`config.mk`:
```
export PLATFORM = asap7
export DESIGN_NAME = alu_muldiv_control
export DESIGN_NICKNAME = d
export VERILOG_FILES = /design/src/rtl/alu_muldiv_control.sv
export SDC_FILE = /design/constraint.sdc
export NUM_CORES = 1
export LEC_CHECK = 0
export ABC_AREA = 0
export CAP_MARGIN = 10
export CORE_MARGIN = 1.2
export CORE_UTILIZATION = 29
export CORNER = TC
export CTS_CLUSTER_SIZE = 16
export DETAILED_ROUTE_END_ITERATION = 8
export DONT_BUFFER_PORTS = 1
export SETUP_SLACK_MARGIN = 5.0
export SLEW_MARGIN = 15
export SYNTH_ARGS = -nofsm -noshare
export SYNTH_HDL_FRONTEND = slang
export SYNTH_SLANG_ARGS = --single-unit
```
`constraint.sdc`:
```
# times in ps, capacitances in fF
create_clock -name i_clk -period 900 [get_ports i_clk]
set_clock_uncertainty 10 [all_clocks]
set_input_delay 90 -clock i_clk [delete_from_list [all_inputs] [get_ports i_clk]]
set_output_delay 90 -clock i_clk [all_outputs]
set_load 2 [all_outputs]
```
`src/rtl/alu_muldiv_control.sv`:
```
// alu_muldiv_control: EX-stage ALU op decode plus background radix-2 mul/div sequencer with HI/LO
//   i_clk, i_rst          : clock, async active-high reset
//   i_valid               : EX holds a real instruction
//   i_alu_op_CU           : ALUOp from control unit
//   i_op_r_tipe           : funct field
//   i_rs_data, i_rt_data  : operands (dividend/multiplicand/MT source, divisor/multiplier)
//   o_alu_control_signals : decoded ALU op code
//   o_result, o_result_sel: HI/LO read value for MFHI/MFLO and its writeback select
//   o_stall               : hold IF/ID/EX while a HI/LO consumer or mul/div waits on the sequencer
//   o_busy                : sequencer not idle
module alu_muldiv_control #(
    parameter int NB_DATA   = 32,
    parameter int NB_FUNCT  = 6,
    parameter int NB_ALU_OP = 4
) (
    input  logic                 i_clk,
    input  logic                 i_rst,
    input  logic                 i_valid,
    input  logic [NB_ALU_OP-1:0] i_alu_op_CU,
    input  logic [NB_FUNCT-1:0]  i_op_r_tipe,
    input  logic [NB_DATA-1:0]   i_rs_data,
    input  logic [NB_DATA-1:0]   i_rt_data,
    output logic [NB_FUNCT-1:0]  o_alu_control_signals,
    output logic [NB_DATA-1:0]   o_result,
    output logic                 o_result_sel,
    output logic                 o_stall,
    output logic                 o_busy
);
    localparam int NB_CNT = $clog2(NB_DATA);
    localparam logic [NB_FUNCT-1:0] F_MULT  = NB_FUNCT'(6'b011000);
    localparam logic [NB_FUNCT-1:0] F_MULTU = NB_FUNCT'(6'b011001);
    localparam logic [NB_FUNCT-1:0] F_DIV   = NB_FUNCT'(6'b011010);
    localparam logic [NB_FUNCT-1:0] F_DIVU  = NB_FUNCT'(6'b011011);
    localparam logic [NB_FUNCT-1:0] F_MFHI  = NB_FUNCT'(6'b010000);
    localparam logic [NB_FUNCT-1:0] F_MTHI  = NB_FUNCT'(6'b010001);
    localparam logic [NB_FUNCT-1:0] F_MFLO  = NB_FUNCT'(6'b010010);
    localparam logic [NB_FUNCT-1:0] F_MTLO  = NB_FUNCT'(6'b010011);

    typedef enum logic [1:0] {S_IDLE, S_RUN, S_FIX} state_t;

    state_t              r_state;
    logic [NB_CNT-1:0]   r_cnt;
    logic [NB_DATA-1:0]  r_hi, r_lo;
    // r_a:r_b is the product accumulator (multiply) or remainder:quotient (divide); r_m is the addend/divisor
    logic [NB_DATA-1:0]  r_a, r_b, r_m;
    logic                r_div, r_neg_q, r_neg_r, r_busy;

    logic                w_class, w_present, w_accept, w_muldiv, w_is_div, w_signed;
    logic                w_rs_neg, w_rt_neg, w_mfhi, w_mflo;
    logic [NB_DATA-1:0]  w_rs_mag, w_rt_mag, w_sub, w_quo, w_rem;
    logic [NB_DATA:0]    w_add, w_sh;
    logic                w_ge;
    logic [2*NB_DATA-1:0] w_prod;

    assign w_class   = i_op_r_tipe inside {F_MULT, F_MULTU, F_DIV, F_DIVU, F_MFHI, F_MTHI, F_MFLO, F_MTLO};
    assign w_present = i_valid & (i_alu_op_CU == NB_ALU_OP'(4'b0010)) & w_class;
    assign w_accept  = w_present & ~r_busy;
    assign o_stall   = w_present & r_busy;
    assign o_busy    = r_busy;

    assign w_muldiv = i_op_r_tipe inside {F_MULT, F_MULTU, F_DIV, F_DIVU};
    assign w_is_div = i_op_r_tipe inside {F_DIV, F_DIVU};
    assign w_signed = i_op_r_tipe inside {F_MULT, F_DIV};
    assign w_rs_neg = w_signed & i_rs_data[NB_DATA-1];
    assign w_rt_neg = w_signed & i_rt_data[NB_DATA-1];
    assign w_rs_mag = w_rs_neg ? -i_rs_data : i_rs_data;
    assign w_rt_mag = w_rt_neg ? -i_rt_data : i_rt_data;

    assign w_mfhi       = w_accept & (i_op_r_tipe == F_MFHI);
    assign w_mflo       = w_accept & (i_op_r_tipe == F_MFLO);
    assign o_result_sel = w_mfhi | w_mflo;
    assign o_result     = w_mfhi ? r_hi : w_mflo ? r_lo : '0;

    // Multiply step: conditional add of the multiplicand into the upper half, then shift right
    assign w_add = {1'b0, r_a} + (r_b[0] ? {1'b0, r_m} : '0);
    // Divide step: shift next dividend bit into the remainder, subtract divisor if it fits
    assign w_sh  = {r_a, r_b[NB_DATA-1]};
    assign w_ge  = w_sh >= {1'b0, r_m};
    assign w_sub = w_sh[NB_DATA-1:0] - r_m;

    assign w_prod = r_neg_q ? -{r_a, r_b} : {r_a, r_b};
    assign w_quo  = r_neg_q ? -r_b : r_b;
    assign w_rem  = r_neg_r ? -r_a : r_a;

    always_comb begin
        o_alu_control_signals = 6'b100000;
        case (i_alu_op_CU)
            4'b0001: o_alu_control_signals = 6'b100001;
            4'b0100: o_alu_control_signals = 6'b100100;
            4'b0101: o_alu_control_signals = 6'b100101;
            4'b1000: o_alu_control_signals = 6'b100110;
            4'b1001: o_alu_control_signals = 6'b001111;
            4'b1100: o_alu_control_signals = 6'b101010;
            4'b1101: o_alu_control_signals = 6'b101011;
            4'b0111: o_alu_control_signals = 6'b100010;
            4'b0010: o_alu_control_signals = w_class ? 6'b100001 : i_op_r_tipe;
            default: o_alu_control_signals = 6'b100000;
        endcase
    end

    always_ff @(posedge i_clk or posedge i_rst) begin
        if (i_rst) begin
            r_state <= S_IDLE;
            r_cnt   <= '0;
            r_hi    <= '0;
            r_lo    <= '0;
            r_a     <= '0;
            r_b     <= '0;
            r_m     <= '0;
            r_div   <= 1'b0;
            r_neg_q <= 1'b0;
            r_neg_r <= 1'b0;
            r_busy  <= 1'b0;
        end else begin
            case (r_state)
                S_IDLE: begin
                    if (w_accept && i_op_r_tipe == F_MTHI) r_hi <= i_rs_data;
                    if (w_accept && i_op_r_tipe == F_MTLO) r_lo <= i_rs_data;
                    if (w_accept && w_muldiv) begin
                        r_div  <= w_is_div;
                        r_busy <= 1'b1;
                        r_cnt  <= '0;
                        if (w_is_div && i_rt_data == '0) begin
                            // Divide by zero skips iteration; FIX writes the preset values unchanged
                            r_state <= S_FIX;
                            r_a     <= i_rs_data;
                            r_b     <= '1;
                            r_neg_q <= 1'b0;
                            r_neg_r <= 1'b0;
                        end else begin
                            r_state <= S_RUN;
                            r_a     <= '0;
                            r_b     <= w_is_div ? w_rs_mag : w_rt_mag;
                            r_m     <= w_is_div ? w_rt_mag : w_rs_mag;
                            r_neg_q <= w_rs_neg ^ w_rt_neg;
                            r_neg_r <= w_rs_neg;
                        end
                    end
                end
                S_RUN: begin
                    if (r_div) begin
                        r_a <= w_ge ? w_sub : w_sh[NB_DATA-1:0];
                        r_b <= {r_b[NB_DATA-2:0], w_ge};
                    end else begin
                        r_a <= w_add[NB_DATA:1];
                        r_b <= {w_add[0], r_b[NB_DATA-1:1]};
                    end
                    r_cnt <= r_cnt + 1'b1;
                    if (r_cnt == NB_CNT'(NB_DATA - 1)) r_state <= S_FIX;
                end
                S_FIX: begin
                    {r_hi, r_lo} <= r_div ? {w_rem, w_quo} : w_prod;
                    r_state      <= S_IDLE;
                    r_busy       <= 1'b0;
                end
                default: r_state <= S_IDLE;
            endcase
        end
    end
endmodule

```
; After elaboration in Yosys (flattened, before gate mapping)
; Index checks and enable logic that the tools add are counted.
[word_totals]
regBits = 171
elab_cells = 111
input_bits = 77
output_inout_bits = 41
[op_classes]
bitwise_logic = 12
n_eq_ne = 24
magnitude_cmp = 1
n_reduce_logical = 19
n_addsub = 8
mux = 36
[op_table]
columns = cell, count
row1 = $mux 32, 18
row2 = $pmux 32 s2, 4
row3 = $mux 64, 2
row4 = $neg 32->32, 4
row5 = $neg 64->64, 1
row6 = $pmux 6 s9, 1
row7 = $eq 6x5->1 const B, 8
row8 = $add 32x32->33, 1
row9 = $ge 33x32->1, 1
row10 = $logic_not 32->1, 1
row11 = $sub 32x32->32, 1
row12 = $eq 4x4->1 const B, 4
row13 = $eq 4x3->1 const B, 3
row14 = $reduce_and 2->1, 6
row15 = $pmux 5 s2, 1
row16 = $and 1x1->1, 8
row17 = $ne 2x2->1 const B, 4
row18 = $reduce_bool 2->1, 4
row19 = $reduce_bool 8->1, 1
row20 = $mux 2, 3
row21 = $mux 6, 1
row22 = $add 5x1->5 const B, 1
row23 = $eq 5x5->1 const B, 1
row24 = $mux 5, 1
row25 = other kinds (14), 20

; Logic depth before layout (Yosys ltp)
; Gate-level depths: netlist (run 1).
[logic_depth]
ltp_word = 8
ltp_mapped = 17
mapped_depth_nobuf = 12

; Least setup slack after synthesis (run 1)
; No wires, ideal clock.
[synth_timing]
kind = register -> register
startpoint = register r_b[0]
endpoint = register r_a[25]
period_less_slack_ps = 617.9
n_path_buf = 6
stages_incl_launch_ff = 18
setup_slack_ps = 282.1
arrival_time_ps = 586.4
setup_ps = 21.5
required_time_ps = 868.5
cell_sequence = DFFASRHQNx1 > BUFx2 > BUFx2 > BUFx2 > BUFx2 > BUFx2 > BUFx2 > OR3x1 > FAx1 > OA211x2 > OR4x1 > AO31x2 > AND4x1 > AOI211x1 > OA21x2 > XNOR2x2 > AO221x1 > AO221x1
[synth_via]
elab_chain_cells = 4
[synth_lines]
columns = item, line
row1 = from (decl), 45  ; logic [NB_DATA-1:0] r_a, r_b, r_m;
row2 = from (signal assigned), 133  ; r_b <= w_is_div ? w_rs_mag : w_rt_mag;
row3 = from (signal assigned), 143  ; r_b <= {r_b[NB_DATA-2:0], w_ge};
row4 = from (signal assigned), 146  ; r_b <= {w_add[0], r_b[NB_DATA-1:1]};
row5 = $mux 32, 75  ; assign w_add = {1'b0, r_a} + (r_b[0] ? {1'b0, r_m} : '0);
row6 = $add 32x32->33, 75
row7 = $mux 32, 141  ; if (r_div) begin
row8 = $pmux 32 s2, 115  ; case (r_state)
row9 = to (signal assigned), 126  ; r_a <= i_rs_data;
row10 = to (signal assigned), 142  ; r_a <= w_ge ? w_sub : w_sh[NB_DATA-1:0];
row11 = to (signal assigned), 145  ; r_a <= w_add[NB_DATA:1];
row12 = to (decl), 45
; Every way passes these cells.
; A chain may end at the register's enable or synchronous reset.

; Final worst setup path (run 1)
[layout_timing]
startpoint = register r_a[4]
endpoint = register r_a[29]
[layout_via]
elab_chain_cells = 4
elab_cells_between_ends = 6
cone_classes = add/sub (2) / order compare (1) / mux (3)
[layout_lines]
columns = item, line
row1 = $sub 32x32->32 or $ge 33x32->1 (tied branches), "79, 78"
row2 = $mux 32, 142
row3 = $mux 32 *, 141
row4 = $pmux 32 s2 *, 115
; Every way passes the cells marked *; elsewhere a longest branch is shown, timed or not.

==> reports/qor.yml, run 1 <==
crit_family: "simple AND/OR/NAND/NOR gates"
start_util: 0.293
tightest_slew_ps: 262
drt_wl_total_um: 10000
die_area_mm2: 0.00121
finalHoldViolCount: 0
netlist.top_cell.by_area: "DFFASRHQNx1"
grt_max_degree: 103
clk_path_buf_depth: 2
startpoint_type: "flip-flop"
powerDensity_mw_per_mm2: 5980
vias: 25200
yosysMostFrequentCell: "AO21x1"
cp_slowest_stage_delay_ps: 128
ir_drop_mv: 2.28
worstSetupPathType: "flip-flop to flip-flop"
r2r_start: "r_a[4]"
crit_path_max_fanout: 19
synth_seq_cells: 171
h-tree-depth: 4
fin_tns_setup_ps: 0
crit_arrival_ps: 711
grt_overflow: 0
yosysSeqAreaShare: 0.213
tritoncts: "built"
diodes: 0
required_ps: 965
core.rowCount: 119
rrSetupSlack_ps: 254
die_x_um: 34.8
synth_common_cells: "AO21x1, BUFx2, AND2x2"
hold_path.class: "input port to flip-flop"
gp_congestion: 0.618
area_growth_syn_to_layout_pct: 3.39
setup_viol: 0
use_m3: 0.180
synthesis.area_um2: 304
drc_errors: 0
reg2reg_depth: 12
p_clk_frac: 0.140
ys_types: 45
root_buffer: "BUFx8"
post-route-min-period_ps: 646
r2r-end: "r_a[29]"
nets: 2561
clk_pin_slew_ps: 15
grt_pass1_vias: 20300
cts_buffers: 17
grt_util_m4: 0.0357
drv_slew: 0
design_area_um2: 315
wl_per_cell_um: 3.59
crit_slowest_cell: "DFFASRHQNx1"
power.internal_mw: 1.06
path_cells: "XNOR2x2 > AND4x1 > AND5x1 > AND4x1 > OR2x2 > AO21x1 > NOR2x1 > BUFx6f > BUFx6f > OR4x1 > OA211x2 > OA22x2"
n_fill_cell: 4887
grt_use_m2: 0.229
drv_cap: 0
rsz0062_at_grt: "false"
p_comb_frac: 0.609
p_total_mw: 1.88
dr.pass1.iters: 7
grt_pass1_wl_um: 14000
grt.busiest_layer: "M2"
core_area_mm2: 0.00104
p_sw_frac: 0.438
synth_flop_cell: "DFFASRHQNx1"
synth.avg_cell_area_um2: 0.122
leakagePower_nw: 260
drtIter0Drc: 693
clk_latency_ps: 87
p_seq_frac: 0.251
cp_num_cells: 12
ios: 118
post-synth-top-area-fraction: 0.213
fin_crit_sh: 0.718
synth_area_leaders: "DFFASRHQNx1, XNOR2x2, AO21x1"
viasPerCell: 9.03
postSynthCellCount: 2490
dpl.hpwl_um: 7500
max-slew-margin-rel: 0.181
p_switching_uw: 825
die_h_um: 34.8
drive_gt1_frac: 0.391
critical_path.endpoint: "r_a[29]"
outcome: "completed"
cp-startpoint: "r_a[4]"
grt_use_total: 0.0955
fmax_mhz: 1550
endpoint_kind: "flip-flop"
clkSinkCount: 171
placed_cell_area_um2: 306
yosys_warnings: 1
synth_async_sr_flop_share: 1.00
utilization: 0.303
ant_nets: 0
cp.buffers_inverters: 2
portBuffers: 0
## through the flow
stage	setup slack [ps]	hold slack (ps)	instances
floorplan	282	53.9	2660
global placement	238	58.7	2757
detailed placement	228	58.9	2757
CTS	225	0.835	2790
global route	245	0.126	2793
finish	254	5.44	2793
## placed cells by master (no fill, tap or decap), drive strengths merged, types with 3 or more instances in the layout
cell,synthesis,final
AND4,39,39
XOR2,54,54
AND3,98,98
AO31,14,14
OR3,74,74
TIEHI,1,171
INV,130,139
OA31,11,11
AOI221,3,3
AO22,19,19
OR5,8,8
AND5,22,22
DFFASRHQN,171,171
NAND2,183,183
OA211,144,144
BUF,221,45
NOR3,4,4
OAI21,62,62
AO221,40,40
AOI22,8,8
OA22,21,21
NOR2,79,79
AOI211,13,13
AND2,205,205
AO222,9,9
AO32,27,27
AO21,264,264
XNOR2,204,204
OA21,153,153
OAI22,5,5
OR2,65,65
AOI21,77,77
MAJ,30,30
AO211,3,3
OR4,21,21
NAND3,3,3
## worst register-to-register path: cells and delay by family, from the launching register on
family,cells,stage delay (ps)
flip-flops,1,128
buffers and inverters,2,64
AO/OA/AOI/OAI,3,133
AND/OR/NAND/NOR,6,245
XOR/XNOR,1,58
## cell type report
type	instances	area [um^2]	share of cell area
Clock inverter	11	1.65	0.00523
Clock buffer	21	6.04	0.0192
Multi-Input combinational cell	1967	218	0.691
Tie cell	171	7.48	0.0238
Inverter	130	5.76	0.0183
Tap cell	298	8.69	0.0276
Timing Repair Buffer	24	2.73	0.00866
Sequential cell	171	64.8	0.206
## repair_timing
action | 4_1_cts | 5_1_grt
hold buffers | 1 | 0
hold endpoints to repair | 3 | 0
resized for setup | 0 | 0
setup buffers | 0 | 0
## registers in the layout (all words and copies together) (netlist names)
signal / flops
r_m: 32
r_lo: 32
r_div: 1
r_b: 32
r_hi: 32
r_neg_q: 1
r_state: 2
r_neg_r: 1
r_a: 32
r_cnt: 5
o_busy: 1
## worst min-delay path by stage
stage	from	endpoint	depth (start not counted)	slack [ps]
after detailed placement	r_b[4]	r_b[4]	1	59
after floorplan	r_b[15]	r_b[15]	1	54
after global routing	i_rs_data[9]	r_a[9]	2	0.1
after CTS	i_rs_data[9]	r_a[9]	2	0.8
final	i_rs_data[9]	r_a[9]	2	5
after global placement	r_b[15]	r_b[15]	1	59
## power groups by stage
stage | clock, mW | combinational [mW] | sequential (mW)
4_1_cts | 0.264 | 1.13 | 0.469
3_5_place_dp | 0 | 1.13 | 0.473
2_1_floorplan | 0 | 1.12 | 0.353
3_3_place_gp | 0 | 1.13 | 0.472
5_1_grt | 0.272 | 1.18 | 0.479
6_report | 0.263 | 1.15 | 0.473
## kinds of logic after synthesis
logic type                 Yosys count  share of synthesized area
AOI/OAI and AO/OA                  876                      0.327
xor gates and xnor gates           258                      0.136
adders and majority gates           32                     0.0143
buffers and inverters              351                     0.0722
DFF                                171                      0.213
other                                1                   0.000144
and+or+nand+nor                    801                      0.238
## routing by layer
metal,up-vias,wire (um)
M5,0,311
M1,8646,-
M3,1995,4590
M4,179,1440
M6,0,0
M2,14400,3690
M7,-,0
Power figures use the tool's default switching activity.
==> run 2, diff against run 1 <==
clock period = 546 ps   (was 900 ps; I/O delays follow)
==> reports/qor.yml, run 2 (synthesis results as in run 1) <==
h-tree-depth: 4  # unchanged
drt_wl_total_um: 10600  # +5.4%
portBuffers: 0  # unchanged
p_seq_frac: 0.188  # -0.063
clk_latency_ps: 87  # about the same
grt_overflow: 0  # unchanged
finalHoldViolCount: 0  # unchanged
p_switching_mw: 1.44  # +74%
seqCellArea_um2: 64.8  # unchanged
drc_errors: 0  # unchanged
diodes: 0  # unchanged
required_ps: 599  # -366 ps
ant_nets: 0  # unchanged
area_growth_syn_to_layout_pct: 7.81
powerDensity_mw_per_mm2: 9890  # +65%
vias: 26400  # +4.9%
p_comb_frac: 0.674  # +0.065
drv_cap: 0  # unchanged
clk_path_buf_depth: 2  # unchanged
crit_path_max_fanout: 42  # +23
drv_slew: 0  # unchanged
dr.pass1.iters: 4  # -3
root_buffer: "BUFx8"
leakagePower_nw: 279  # +7.5%
gp_congestion: 0.624  # +0.91%
power.internal_mw: 1.81  # +71%
crit_slowest_cell: "DFFASRHQNx1"
grt_max_degree: 67  # -35%
startpoint_type: "flip-flop"
setup_viol: 0  # unchanged
p_sw_frac: 0.442  # +0.00417
grt_pass1_vias: 21000  # +3.2%
grt_pass1_wl_um: 14600  # +4.5%
core.rowCount: 119  # unchanged
die_area_mm2: 0.00121  # unchanged
wl_m2_um: 3840  # +3.9%
wl_per_cell_um: 3.60  # +0.14%
max-slew-margin-rel: 0.265  # +0.0834
p_total_mw: 3.25  # +72%
ir_drop_mv: 3.18  # +39%
p_clk_frac: 0.138  # -0.002
fin_tns_setup_ps: 0  # unchanged
n_fill_cell: 4995  # +2.2%
tritoncts: "built"
post-route-min-period_ps: 515  # -131 ps
dpl.hpwl_um: 7870  # +4.9%
rsz0062_at_grt: "false"
wl_m3_um: 4860  # +5.7%
post-cts-setup-buffer-count: 0  # unchanged
outcome: "completed"
viasPerCell: 8.99  # -0.40%
nets: 2709  # +5.8%
crit_arrival_ps: 568  # -143 ps
fmax_mhz: 1940  # +26%
ios: 118  # unchanged
grt_use_total: 0.100  # +0.00491
final_cell_mix: "AO21x1, AND2x2, XNOR2x2"
endpoint_kind: "flip-flop"
cts_resized: 0  # unchanged
cp_slowest_stage_delay_ps: 81  # -47 ps
dr_wl_m4_um: 1630  # +13%
worstSetupPathType: "flip-flop to flip-flop"
die_x_um: 34.8  # unchanged
core_area_mm2: 0.00104  # unchanged
path_cells: "BUFx6f > BUFx6f > NOR2x1 > XNOR2x2 > AO32x1 > AO21x1 > OR2x2 > OR3x1 > AO31x2 > XNOR2x2 > AO221x1 > OA22x2"
multi_input_area_um2: 218  # unchanged
fin_crit_sh: 0.943  # +0.225
final_common_cell: "AO21x1"
drive_gt1_frac: 0.425  # +0.0341
start_util: 0.293  # unchanged
hold_path.class: "input port to flip-flop"
die_h_um: 34.8  # unchanged
clk_pin_slew_ps: 16  # about the same
drtIter0Drc: 600  # -13%
cts_buffers: 17  # unchanged
tightest_slew_ps: 235  # -26.7 ps
clkSinkCount: 171  # unchanged
[run 2: cell types whose count changed in the layout (fill, tap and decap cells not counted), sizes merged]
cell,change
BUF,+144
CKINVDC,+4
[run 2: worst paths after layout]
kind / start / endpoint / slack, ps / cells after the start
max in group asynchronous: i_rst / r_b[19] / 382 / 5
worst min-delay path: i_rt_data[17] / r_m[17] / 6 / 3
worst min register to register: r_b[29] / r_b[29] / 60 / 1
worst max register to register: r_b[0] / r_a[26] / 31 / 12
min in group asynchronous: i_rst / r_lo[1] / 12 / 4
worst max-delay path: r_b[0] / r_a[26] / 31 / 12
[run 2: critical path, delay by kind of cell, from the launching register on]
family	cells	cell delay, ps
buffers and inverters	2	84
xor gates and xnor gates	2	69
AOI/OAI and AO/OA	5	141
DFF	1	81
and+or+nand+nor	3	91
[run 2: what timing repair did]
action                     4_1_cts  5_1_grt
hold buffers                    45        0
hold endpoints to repair       160        0
setup endpoints to repair        0        0
[run 2: area by class of cell]
cell class / instances / area share
sequential: 171 / 0.197
inverter: 130 / 0.0175
tap: 298 / 0.0265
clock buffer: 17 / 0.0162
clock inverter: 15 / 0.00990
multi-input combinational: 1967 / 0.663
timing repair buffer: 172 / 0.0467
tie: 171 / 0.0228
[run 2: metrics by stage]
stage	setup slack, ps	instance area [um^2]	utilization	hold slack (ps)	std cells
after floorplan	6.66	313	-	53.9	2660
after global placement	43.6	316	0.304	59.1	2864
after detailed placement	42.0	316	0.304	59.6	2864
after CTS	34.2	328	0.316	0.201	2941
after global routing	19.7	328	0.316	1.02	2941
final	31.2	328	0.316	6.26	2941
[run 2: power by group through the flow]
stage	Combinational (mW)	Clock [mW]	Sequential, mW
2_1_floorplan	1.86	0	0.583
3_3_place_gp	2.14	0	0.614
3_5_place_dp	2.14	0	0.616
4_1_cts	2.16	0.450	0.607
5_1_grt	2.25	0.462	0.616
6_report	2.19	0.448	0.610
[run 2: per-layer routing]
layer  vias up  global-route usage  part of all wire
M7           -                   0                 0
M6           0             0.00100            0.0010
M5           8              0.0203             0.023
M4         170              0.0379              0.15
M3        2264               0.191              0.46
M2       15100               0.241              0.36
M1        8941                   -                 -
==> run 3, diff against run 2 <==
CORE_UTILIZATION = 45   (was 29)
CTS_CLUSTER_DIAMETER = 30   (was unset)
TNS_END_PERCENT = 20   (was unset)
==> reports/qor.yml, run 3 (synthesis results as in run 1) <==
portBuffers: 0  # unchanged
dp_slack_ps: 12.2  # -29.9 ps
grt_use_total: 0.148  # +0.0473
finalHoldViolCount: 0  # unchanged
clk_pin_slew_ps: 15  # about the same
nets: 2698  # -0.41%
clkSinkCount: 171  # unchanged
drv_slew: 0  # unchanged
p_total_mw: 3.23  # -0.52%
fin_tns_setup_ps: 0  # unchanged
drive_gt1_frac: 0.424  # -0.000882
grt_pass1_vias: 21800  # +3.6%
root_buffer: "BUFx8"
viasPerCell: 9.16  # +1.9%
max-slew-margin-rel: 0.204  # -0.0611
area_growth_syn_to_layout_pct: 6.69
drtIter0Drc: 851  # +42%
tritoncts: "built"
ir_drop_mv: 3.81  # +20%
r2r-end: "r_a[30]"
vias: 26300  # -0.53%
wl_per_cell_um: 3.57  # -0.63%
cp_slowest_stage_delay_ps: 83  # +2 ps
die_h_um: 28.4  # -18%
ios: 118  # unchanged
endpoint_kind: "flip-flop"
timing.final.ws_setup_ps: 5.70  # -25.5 ps
r2r_start: "r_b[0]"
drt_wl_total_um: 10300  # -3.0%
wl_m3_um: 4770  # -1.8%
drc_errors: 0  # unchanged
utilization: 0.489  # +0.173
worstSetupPathType: "flip-flop to flip-flop"
dp_cells: 2792  # -2.5%
die_area_um2: 807  # -33%
h-tree-depth: 4  # unchanged
cp-startpoint: "r_b[0]"
drv_cap: 0  # unchanged
final_cell_mix: "AO21x1, AND2x2, XNOR2x2"
clk_latency_ps: 84  # -2 ps
core.rowCount: 95  # -20%
ant_nets: 0  # unchanged
hold_slack_ps: 2.93  # -3.34 ps
clk_path_buf_depth: 2  # unchanged
path_common_cell: "OA22x2"
final_common_cell: "AO21x1"
dr_wl_m4_um: 1620  # -0.55%
grt_max_degree: 87  # +30%
grt_pass1_wl_um: 14300  # -2.1%
core_area_um2: 665  # -36%
diodes: 0  # unchanged
crit_path_max_fanout: 29  # -31%
fin_crit_sh: 0.990  # +0.0466
required_ps: 610  # +11 ps
rsz0062_at_grt: "true"
placed_cell_area_um2: 314  # -0.91%
outcome: "completed"
setup_viol: 0  # unchanged
wl_m2_um: 3520  # -8.4%
dr.pass1.iters: 4  # unchanged
critical_path.endpoint: "r_a[30]"
start_util: 0.458  # +0.165
stdcell_count: 2870  # -2.4%
cts_buffers: 17  # unchanged
grt_overflow: 0  # unchanged
fmax_mhz: 1850  # -4.7%
startpoint_type: "flip-flop"
rrSetupSlack_ps: 6  # -25 ps
crit_arrival_ps: 604  # +36 ps
crit_slowest_cell: "DFFASRHQNx1"
design_area_um2: 325  # -1.0%
gp_congestion: 0.638  # +2.3%
die_x_um: 28.4  # -18%
path_cells: "BUFx4 > AO221x1 > OA22x2 > AOI221x1 > AO21x1 > AND5x1 > NOR3x1 > OR4x1 > AND4x1 > OR3x1 > OA22x2"
post-route-min-period_ps: 540  # +25.5 ps
leakagePower_nw: 277  # -0.83%
tightest_slew_ps: 255  # +19.5 ps
reg2reg_depth: 11  # -1
powerDensity_mw_per_mm2: 9940  # +0.52%
dpl.hpwl_um: 7580  # -3.7%
hold_path.class: "input port to flip-flop"
run 3: cell types whose count changed in the layout (fill, tap and decap cells not counted), moves of 3 or more:
cell / change
BUFx3: -9
NOR2x1: -3
INVx8: -4
NOR2x2: +3
BUFx6f: -5
run 3: worst min-delay path by stage:
stage	slack, ps	start	end	cells past startpoint
global route	0.6	i_rs_data[25]	r_m[25]	3
detailed placement	54	r_neg_q	r_neg_q	1
floorplan	54	r_b[15]	r_b[15]	1
CTS	0.4	i_rt_data[17]	r_m[17]	3
global placement	53	r_neg_q	r_neg_q	1
finish	3	i_rt_data[17]	r_m[17]	3
run 3: final cells by class:
cell class | count | area (um^2)
inverter | 130 | 5.74
tap | 238 | 6.94
fill | 3494 | 340
tie | 171 | 7.48
timing repair buffer | 161 | 14.4
multi-input combinational | 1967 | 218
sequential | 171 | 64.8
clock inverter | 14 | 2.14
clock buffer | 18 | 5.51
run 3: layer usage:
layer / vias up / share of wire / global-route usage
M4: 227 / 0.16 / 0.0561
M3: 2305 / 0.46 / 0.287
M6: 0 / 0.0023 / 0.00145
M7: - / 0 / 0
M2: 14800 / 0.34 / 0.347
M1: 8919 / - / -
M5: 14 / 0.032 / 0.0332
run 3: worst max-delay path, delay by kind of cell, from the launching register on:
| kind | cells | cell delay, ps |
|---|---|---|
| AO/OA/AOI/OAI | 5 | 167 |
| flip-flops | 1 | 83 |
| buffers and inverters | 1 | 64 |
| AND/OR/NAND/NOR | 5 | 187 |
run 3: timing repair:
item	CTS	global route
endpoints found under the hold margin	176	5
hold buffers	43	1
setup buffers	0	1
gates resized for setup	0	7
endpoints found under the setup margin	0	10
run 3: where the power goes:
group / internal [mW] / leakage [nW] / switching (mW) / total [mW]
sequential: 0.483 / 31.1 / 0.131 / 0.615
combinational: 1.09 / 235 / 1.10 / 2.19
clock: 0.232 / 10.7 / 0.192 / 0.424
total: 1.81 / 277 / 1.42 / 3.23
